## src/rtl/bus_bridge.sv

```systemverilog
`default_nettype none
// ============================================================================
// Module      : bus_bridge
// Description : Host register-bus bridge between the asynchronous m68k-style
//               bus pins and the pixel-clock domain. Every bus input is
//               synchronised, chip select is glitch-filtered, and each accepted
//               chip-select assertion becomes exactly one register read or
//               write. In 8-bit mode, even/odd byte writes can be paired into
//               one 16-bit write.
// Ports       : clk              - pixel clock, the only clock
//               reset_i          - synchronous active-high reset
//               bus_cs_n_i       - async chip select (active low)
//               bus_rd_nwr_i     - async read(1)/write(0)
//               bus_bytesel_i    - async byte select (0 = bits 15:8, 1 = 7:0)
//               bus_reg_num_i    - async register number
//               bus_data_i       - async write data
//               bus_data_o       - read data to the pads
//               bus_out_ena_o    - pad output enable (combinational)
//               write_strobe_o   - one-cycle register write pulse
//               write_reg_num_o  - write register number
//               write_data_o     - write data
//               write_bytemask_o - [1] bits 15:8 valid, [0] bits 7:0 valid
//               read_strobe_o    - one-cycle register read request
//               read_reg_num_o   - read register number
//               read_data_i      - read data, valid the cycle after the request
// Revision    : 1.0 - initial release
// ============================================================================
module bus_bridge #(
    parameter int BUS_WIDTH   = 8,
    parameter int REG_BITS    = 4,
    parameter int SYNC_STAGES = 2,
    parameter int CS_FILTER   = 1,
    parameter int WRITE_PAIR  = 1
) (
    input  logic                 clk,
    input  logic                 reset_i,
    input  logic                 bus_cs_n_i,
    input  logic                 bus_rd_nwr_i,
    input  logic                 bus_bytesel_i,
    input  logic [REG_BITS-1:0]  bus_reg_num_i,
    input  logic [BUS_WIDTH-1:0] bus_data_i,
    output logic [BUS_WIDTH-1:0] bus_data_o,
    output logic                 bus_out_ena_o,
    output logic                 write_strobe_o,
    output logic [REG_BITS-1:0]  write_reg_num_o,
    output logic [15:0]          write_data_o,
    output logic [1:0]           write_bytemask_o,
    output logic                 read_strobe_o,
    output logic [REG_BITS-1:0]  read_reg_num_o,
    input  logic [15:0]          read_data_i
);

    localparam int c_CNT_W = $clog2(CS_FILTER + 1);

    localparam logic [0:0] S_IDLE         = 1'b0;
    localparam logic [0:0] S_WAIT_RELEASE = 1'b1;

    generate
        if (BUS_WIDTH != 8 && BUS_WIDTH != 16) begin : g_bad_width
            $error("bus_bridge: BUS_WIDTH must be 8 or 16");
        end
        if (SYNC_STAGES < 2) begin : g_bad_sync
            $error("bus_bridge: SYNC_STAGES must be at least 2");
        end
        if (CS_FILTER < 1) begin : g_bad_filter
            $error("bus_bridge: CS_FILTER must be at least 1");
        end
    endgenerate

    // Synchroniser chains
    logic [SYNC_STAGES-1:0] r_cs_sync;
    logic [SYNC_STAGES-1:0] r_rd_sync;
    logic [SYNC_STAGES-1:0] r_bs_sync;
    logic [REG_BITS-1:0]    r_reg_sync  [SYNC_STAGES];
    logic [BUS_WIDTH-1:0]   r_data_sync [SYNC_STAGES];
    // Fills with ones after reset; the FSM may only trust cs_n_s once the
    // chain holds samples taken after reset (the reset value 1 is not a
    // real release).
    logic [SYNC_STAGES-1:0] r_primed;

    always_ff @(posedge clk) begin
        if (reset_i) begin
            r_cs_sync <= '1;
            r_rd_sync <= '0;
            r_bs_sync <= '0;
            r_primed  <= '0;
            for (int i = 0; i < SYNC_STAGES; i++) begin
                r_reg_sync[i]  <= '0;
                r_data_sync[i] <= '0;
            end
        end else begin
            r_cs_sync <= {r_cs_sync[SYNC_STAGES-2:0], bus_cs_n_i};
            r_rd_sync <= {r_rd_sync[SYNC_STAGES-2:0], bus_rd_nwr_i};
            r_bs_sync <= {r_bs_sync[SYNC_STAGES-2:0], bus_bytesel_i};
            r_primed  <= {r_primed[SYNC_STAGES-2:0], 1'b1};
            r_reg_sync[0]  <= bus_reg_num_i;
            r_data_sync[0] <= bus_data_i;
            for (int i = 1; i < SYNC_STAGES; i++) begin
                r_reg_sync[i]  <= r_reg_sync[i-1];
                r_data_sync[i] <= r_data_sync[i-1];
            end
        end
    end

    logic                w_cs_n_s;
    logic                w_rd_s;
    logic                w_bs_s;
    logic                w_primed;
    logic [REG_BITS-1:0] w_reg_s;
    logic [15:0]         w_data16;
    logic [7:0]          w_byte;

    assign w_cs_n_s = r_cs_sync[SYNC_STAGES-1];
    assign w_rd_s   = r_rd_sync[SYNC_STAGES-1];
    assign w_bs_s   = r_bs_sync[SYNC_STAGES-1];
    assign w_primed = r_primed[SYNC_STAGES-1];
    assign w_reg_s  = r_reg_sync[SYNC_STAGES-1];
    assign w_data16 = 16'(r_data_sync[SYNC_STAGES-1]);
    assign w_byte   = w_data16[7:0];

    // Fast, unsynchronised pad enable
    assign bus_out_ena_o = !bus_cs_n_i && bus_rd_nwr_i && !reset_i;

    logic [0:0]         r_state;
    logic [c_CNT_W-1:0] r_cnt;
    logic [7:0]         r_even;      // buffered even byte for write pairing
    logic               r_cap_bs;    // bytesel captured with the read request
    logic [15:0]        r_rd_latch;
    logic               r_out_bs;    // bytesel that goes with r_rd_latch

    always_ff @(posedge clk) begin
        if (reset_i) begin
            r_state          <= S_WAIT_RELEASE;
            r_cnt            <= '0;
            r_even           <= '0;
            r_cap_bs         <= 1'b0;
            r_rd_latch       <= '0;
            r_out_bs         <= 1'b0;
            write_strobe_o   <= 1'b0;
            write_reg_num_o  <= '0;
            write_data_o     <= '0;
            write_bytemask_o <= '0;
            read_strobe_o    <= 1'b0;
            read_reg_num_o   <= '0;
        end else begin
            write_strobe_o <= 1'b0;
            read_strobe_o  <= 1'b0;

            // read_data_i is valid the cycle after the request; the
            // output byte select switches together with the data so the
            // pads keep the previous value until then.
            if (read_strobe_o) begin
                r_rd_latch <= read_data_i;
                r_out_bs   <= r_cap_bs;
            end

            case (r_state)
                S_IDLE: begin
                    if (r_cnt == c_CNT_W'(CS_FILTER)) begin
                        r_cnt   <= '0;
                        r_state <= S_WAIT_RELEASE;
                        if (w_rd_s) begin
                            read_strobe_o  <= 1'b1;
                            read_reg_num_o <= w_reg_s;
                            r_cap_bs       <= w_bs_s;
                        end else if (BUS_WIDTH == 16) begin
                            write_strobe_o   <= 1'b1;
                            write_reg_num_o  <= w_reg_s;
                            write_data_o     <= w_data16;
                            write_bytemask_o <= 2'b11;
                        end else if (WRITE_PAIR == 0) begin
                            write_strobe_o   <= 1'b1;
                            write_reg_num_o  <= w_reg_s;
                            write_data_o     <= {w_byte, w_byte};
                            write_bytemask_o <= w_bs_s ? 2'b01 : 2'b10;
                        end else if (!w_bs_s) begin
                            r_even <= w_byte;
                        end else begin
                            write_strobe_o   <= 1'b1;
                            write_reg_num_o  <= w_reg_s;
                            write_data_o     <= {r_even, w_byte};
                            write_bytemask_o <= 2'b11;
                        end
                    end else if (!w_cs_n_s) begin
                        r_cnt <= r_cnt + c_CNT_W'(1);
                    end else begin
                        r_cnt <= '0;
                    end
                end
                S_WAIT_RELEASE: begin
                    if (w_cs_n_s && w_primed) begin
                        r_state <= S_IDLE;
                        r_cnt   <= '0;
                    end
                end
                default: begin
                    r_state <= S_WAIT_RELEASE;
                    r_cnt   <= '0;
                end
            endcase
        end
    end

    always_comb begin
        bus_data_o = '0;
        if (BUS_WIDTH == 16) begin
            bus_data_o = BUS_WIDTH'(r_rd_latch);
        end else begin
            bus_data_o = BUS_WIDTH'(r_out_bs ? r_rd_latch[7:0] : r_rd_latch[15:8]);
        end
    end

endmodule
`default_nettype wire

```

## config.mk

```make
export PLATFORM = ihp-sg13g2
export DESIGN_NAME = bus_bridge
export DESIGN_NICKNAME = d
export VERILOG_FILES = /design/src/rtl/bus_bridge.sv
export SDC_FILE = /design/constraint.sdc
export NUM_CORES = 1
export LEC_CHECK = 0
export ABC_CLOCK_PERIOD_IN_PS = 920
export BUFFER_PORTS_ARGS = -buffer_cell sg13g2_buf_2
export CAP_MARGIN = 20
export CORE_MARGIN = 25
export CORE_UTILIZATION = 50
export DETAILED_ROUTE_END_ITERATION = 10
export PLACE_DENSITY = 0.78
export SLEW_MARGIN = 40
export SYNTH_ARGS = -nofsm -noshare
export SYNTH_HDL_FRONTEND = slang
export SYNTH_SLANG_ARGS = --single-unit
```

## constraint.sdc

```tcl
create_clock -name clk -period 0.92 [get_ports clk]
set_clock_uncertainty 0.15 [all_clocks]
set_input_delay 0.184 -clock clk [delete_from_list [all_inputs] [get_ports clk]]
set_output_delay 0.184 -clock clk [all_outputs]
set_load 0.01 [all_outputs]
```

* Yosys cells after proc, flatten, opt, wreduce, memory -nomap -nowiden
Memory sizes are Yosys's and may differ from the RTL's. Cells that the tools add are included.
Word-level totals: register bits 63, bits in writable memories 24, output and inout bits 37, word-level logic and storage cells 57, memories kept 2
Memory list:
- r_data_sync | words 2, bits a word 8, rd ports 2, clocked after Yosys merged registers in 0, write ports 2, line 75 | logic [BUS_WIDTH-1:0] r_data_sync [SYNC_STAGES];
- r_reg_sync | words 2, bits a word 4, rd ports 2, clocked after Yosys merged registers in 0, write ports 2, line 74 | logic [REG_BITS-1:0] r_reg_sync [SYNC_STAGES];
Operators by class: add/subtract/negate cells 1, eq/ne operators 1, muxes and demuxes 18, bitwise gates (word level) 8, reductions and logical operators 10
Operator list (number):
- 2-to-1 mux 8 bit | 3
- 2-to-1 mux 1 bit | 11
- 2-to-1 mux 4 bit | 2
- AND reduction 4 bit | 2
- NOT 1 bit | 4
- bitwise OR 1 bit | 4
- case mux 1 bit (2 select lines) | 2
- OR reduction 4 bit | 1
- logical AND 1 bit | 3
- AND reduction 3 bit | 1
- OR reduction 3 bit | 1
- logical NOT 1 bit | 2
- != test 2 x 1 -> 1 bit (second input constant) | 1
- adder 1 bit (second input constant) | 1

* Longest topological paths before layout
word-level depth 4, gate-level depth with buffers 5, mapped depth without buffers 3

* Least setup slack after synthesis
Ideal clock, no wire load.
kind register -> register, start register r_cnt, end register write_data_o[10], setup time 0.122 ns, arrival time 0.721 ns, slack -0.073 ns, cell stages (with the launch flop) 6, cells stage by stage dfrbpq_1 -> nor2b_2 -> and2_2 -> buf_8 -> buf_16 -> mux2_1
Between the ends: word-level cells in the longest chain between the ends 1
RTL lines:
- start: declaration | line 125 | logic [c_CNT_W-1:0] r_cnt;
- start signal: assignment | line 185 | r_cnt <= r_cnt + c_CNT_W'(1);
- AND reduction 4 bit (no source line)
- end signal: assignment | line 169 | write_data_o <= w_data16;
- end signal: assignment | line 174 | write_data_o <= {w_byte, w_byte};
- end signal: assignment | line 181 | write_data_o <= {r_even, w_byte};
- end: declaration | line 46 | output logic [15:0] write_data_o,
Every way passes these cells. A chain may end at the register's enable or synchronous reset.

* Worst setup path in the final report
start register r_out_bs, end output bus_data_o[0]
Between the ends: word-level cells in the longest chain between the ends 1
RTL lines:
- start: declaration | line 129 | logic r_out_bs;
- start signal: assignment | line 154 | r_out_bs <= r_cap_bs;
- 2-to-1 mux 8 bit | line 209 | bus_data_o = BUS_WIDTH'(r_out_bs ? r_rd_latch[7:0] : r_rd_latch[15:8]);
- end: declaration | line 42 | output logic [BUS_WIDTH-1:0] bus_data_o,
Every way passes these cells.

==> summary.md <==
| Metric | Value |
|---|---|
| Final number of setup-violating endpoints | `a little under 70` |
| Max Clk Rate | `835 MHz` |
| GRT overflow | `0` |
| Slew Viols, Final | `0` |
| Register share of total power | `approximately 67%` |
| Worst r2r path cells | `4` |
| Startpoint types | `flip-flop` |
| Avg Cell Area, Syn | `between 20 and 25 µm²` |
| Die W | `between 150 and 200 µm` |
| Area leader, netlist | `dfrbpq_1` |
| Crit. End Element | `primary output` |
| Worst min-delay path endpoint | `r_bs_sync[1]$_SDFF_PP0_` |
| Worst-Margin Slew | `between 0.15 and 0.2 ns` |
| HPWL Detailed | `8.26 mm` |
| Routed vias/inst | `between 4 and 5` |
| Yosys reg bits | `between 80 and 90` |
| Cells after Synth | `between 200 and 300` |
| Largest delay contributor family on the critical path | `flip-flops` |
| Comb pwr share | `under 10%` |
| Reg2reg start | `r_cnt$_SDFFE_PP0P_` |
| Synth warn | `1` |
| Port bufs | `69` |
| Max Cap Viol | `0` |
| Clock power frac | `between 20% and 30%` |
| Top cell type's share of synthesized area | `approximately two thirds` |
| DRC viols | `0` |
| Outcome | `finished, violations left` |
| WS Path Type | `reg -> out` |
| Failing checks | `max-fanout violations, negative setup slack` |
| DRT Pass-1 Iters | `4` |
| Wirelength, routed | `about 11 mm` |
| Via count | `roughly 2500` |
| All-layer global routing usage | `roughly 6%` |
| # H-tree levels | `4` |
| Worst Path Required | `between 0.5 and 0.6 ns` |
| Power, Total | `~0.0078 W` |
| Post-place setup slack | `-0.0652 ns` |
| I/O Pins | `70` |
| N_diodes | `0` |
| Sequential share of the synthesized area | `about two thirds` |
| Fill count | `483` |
| Register area | `around 0.0043 mm²` |
| Final period utilization | `130%` |
| Worst path slowest cell | `dfrbpq_2` |
| Initial antenna violation count | `0` |
| CP Buf/Inv Count | `2` |
| Cts bufs inserted | `17` |
| Most frequent cells in the layout | `87 x tiehi, 74 x dfrbpq_1, 72 x nor2b_1` |
| Hold depth | `3` |
| Die Y | `roughly 160 µm` |
| Hold Path Class | `in -> reg` |
| Bufs on Longest Clock Path | `2` |
| Routability congestion estimate | `~0.54` |
| Site Rows | `29` |
| Net Switching | `roughly 0.0011 W` |
| Wire per inst | `a little over 20 µm` |
| Number of global-route vias before repair | `2819` |
| Worst ir drop on vdd | `11600 µV` |
| Slowest stage delay, CP | `0.20 ns` |
| Worst Hold Launch | `reset_i` |
| Initial Util | `around 53%` |
| Setup TNS Final | `-4.86 ns` |
| Mapped Area | `between 0.006 and 0.007 mm²` |
| Reg2reg setup slack | `-0.11 ns` |
| Worst-path fanout max | `5` |
| R2R Path End | `write_data_o[2]$_SDFFE_PP0P_` |
| Tmin final | `roughly 1.2 ns` |
| Placed cells | `approximately 480` |
| DRT iter0 DRCs | `81` |
| Post-route ant nets | `0` |
| Slew headroom | `about 90%` |
| Worst-path clk slew | `roughly 0.030 ns` |
| Synth top area cells | `dfrbpq_1 65%, nor2b_1 10%, mux2_1 9.1%` |
| Core ar. | `0.0125 mm²` |
| RSZ-0062 raised after global routing | `true` |
| Critical path origin | `r_out_bs$_SDFFE_PP0P_` |
| Crit path cell chain | `buf_8, mux2_1, buf_2` |
| Switching portion of total power | `about 14%` |
| Internal | `roughly 0.0067 W` |
| CTS sink count | `87` |
| First-pass GRT wire length | `18.2 mm` |
| Setup ws final | `-0.278 ns` |
| Area grow syn2layout | `45.9%` |
| Final non-filler cell total | `between 500 and 600` |
| WP data arrival | `around 0.86 ns` |
| Static leakage | `267 nW` |
| Clk root buf | `buf_4` |
| Well Taps | `0` |
| Clock Latency Late Sink | `around 0.33 ns` |
| Power Dens Cells | `813 mW/mm²` |
| Multi-input gate area | `just over 0.002 mm²` |
| Final hold vios | `0` |
| Synth Flop Type | `dfrbpq_1` |
| Die area | `about 0.027 mm²` |
| Pins over their fanout limit | `1` |
| Share of cells above drive strength 1 | `between 20% and 30%` |
| Pin count of the biggest net entering global routing | `17` |
| Fin util | `between 70% and 80%` |
| Fin nets | `approximately 590` |
| Most common cell after layout, fill and taps aside | `tiehi` |
| CTS tree | `done` |
| Count of different cell masters after synthesis | `23` |
worst max-delay path by stage:
stage	slack [ns]	end	depth (start not counted)
CTS	-0.29	bus_data_o[7]	3
detailed placement	-0.07	write_reg_num_o[0]$_SDFFE_PP0P_	4
global placement	-0.03	write_reg_num_o[0]$_SDFFE_PP0P_	4
global route	-0.33	bus_data_o[7]	3
finish	-0.28	bus_data_o[0]	3
floorplan	-0.05	write_data_o[10]$_SDFFE_PP0P_	5
final cells by class:
type                            instances  share of cell area [%]
Clock buffer                           17                    4.09
Clock inverter                          9                   0.512
Inverter                                3                   0.171
Multi-Input combinational cell        185                    21.5
Sequential cell                        87                    44.8
Tie cell                               87                    6.60
Timing Repair Buffer                  178                    22.4
worst register-to-register path: stages, from the launching register on:
cell and delay [ns]:
dfrbpq_2 0.20, nor2b_2 0.12, and2_2 0.16, buf_8 0.11
mux2_2 0.18
Yosys cell counts, types with 3 or more instances:
cell type / n
dfrbpq_1: 87
nor2b_1: 72
mux2_1: 33
nand2_1: 20
a21oi_1: 19
nand2b_1: 18
buf_1: 9
buf_2: 9
mux2_2: 8
nor2_1: 4
inv_1: 3
cells by family (layout without fill, tap and decap cells):
kind of cell           after synthesis  in the layout  synth area share, %
AND/OR/NAND/NOR                    125            125                 17.0
flip-flops                          87             87                 65.0
multiplexers                        41             41                 11.6
other                                1             87                0.111
AO/OA/AOI/OAI                       19             19                 2.63
buffers and inverters               24            207                 3.76
sequential cells by signal (all words and copies together) (netlist names), 2 cells and up:
signal	cells
r_reg_sync	8
r_bs_sync	2
read_reg_num_o	4
write_reg_num_o	4
r_data_sync	16
r_cs_sync	2
r_rd_latch	16
r_rd_sync	2
r_primed	2
r_even	8
write_data_o	16
power groups by stage:
stage,Combinational [W],Clock (W),Sequential [W]
global route,0.000350,0.00249,0.00518
floorplan,0.000122,0,0.00523
CTS,0.000306,0.00234,0.00518
finish,0.000317,0.00228,0.00518
detailed placement,0.000222,0,0.00523
global placement,0.000217,0,0.00523
through the flow:
step,hold slack [ns],area (µm²)
2_1_floorplan,0.0964,7190
3_3_place_gp,0.0980,8070
3_5_place_dp,0.0978,8070
4_1_cts,0.0106,9430
5_1_grt,0.0177,9570
6_report,0.0146,9570
per-layer routing:
layer / global-route usage (%) / wire [µm] / vias to the layer above
Metal5: 0 / 0 / -
Metal4: 0 / 85 / 0
Metal3: 8.99 / 4490 / 19
Metal2: 16.1 / 6810 / 1034
Metal1: - / - / 1469
repair_timing:
item | in CTS | in global routing
gates resized for setup | 27 | 18
pin swaps | 0 | 3
hold endpoints to repair | 31 | 0
hold buffers | 32 | 0
setup endpoints to repair | 69 | 86
setup buffers | 27 | 8
Note: power is estimated with default switching activity, not from simulation.
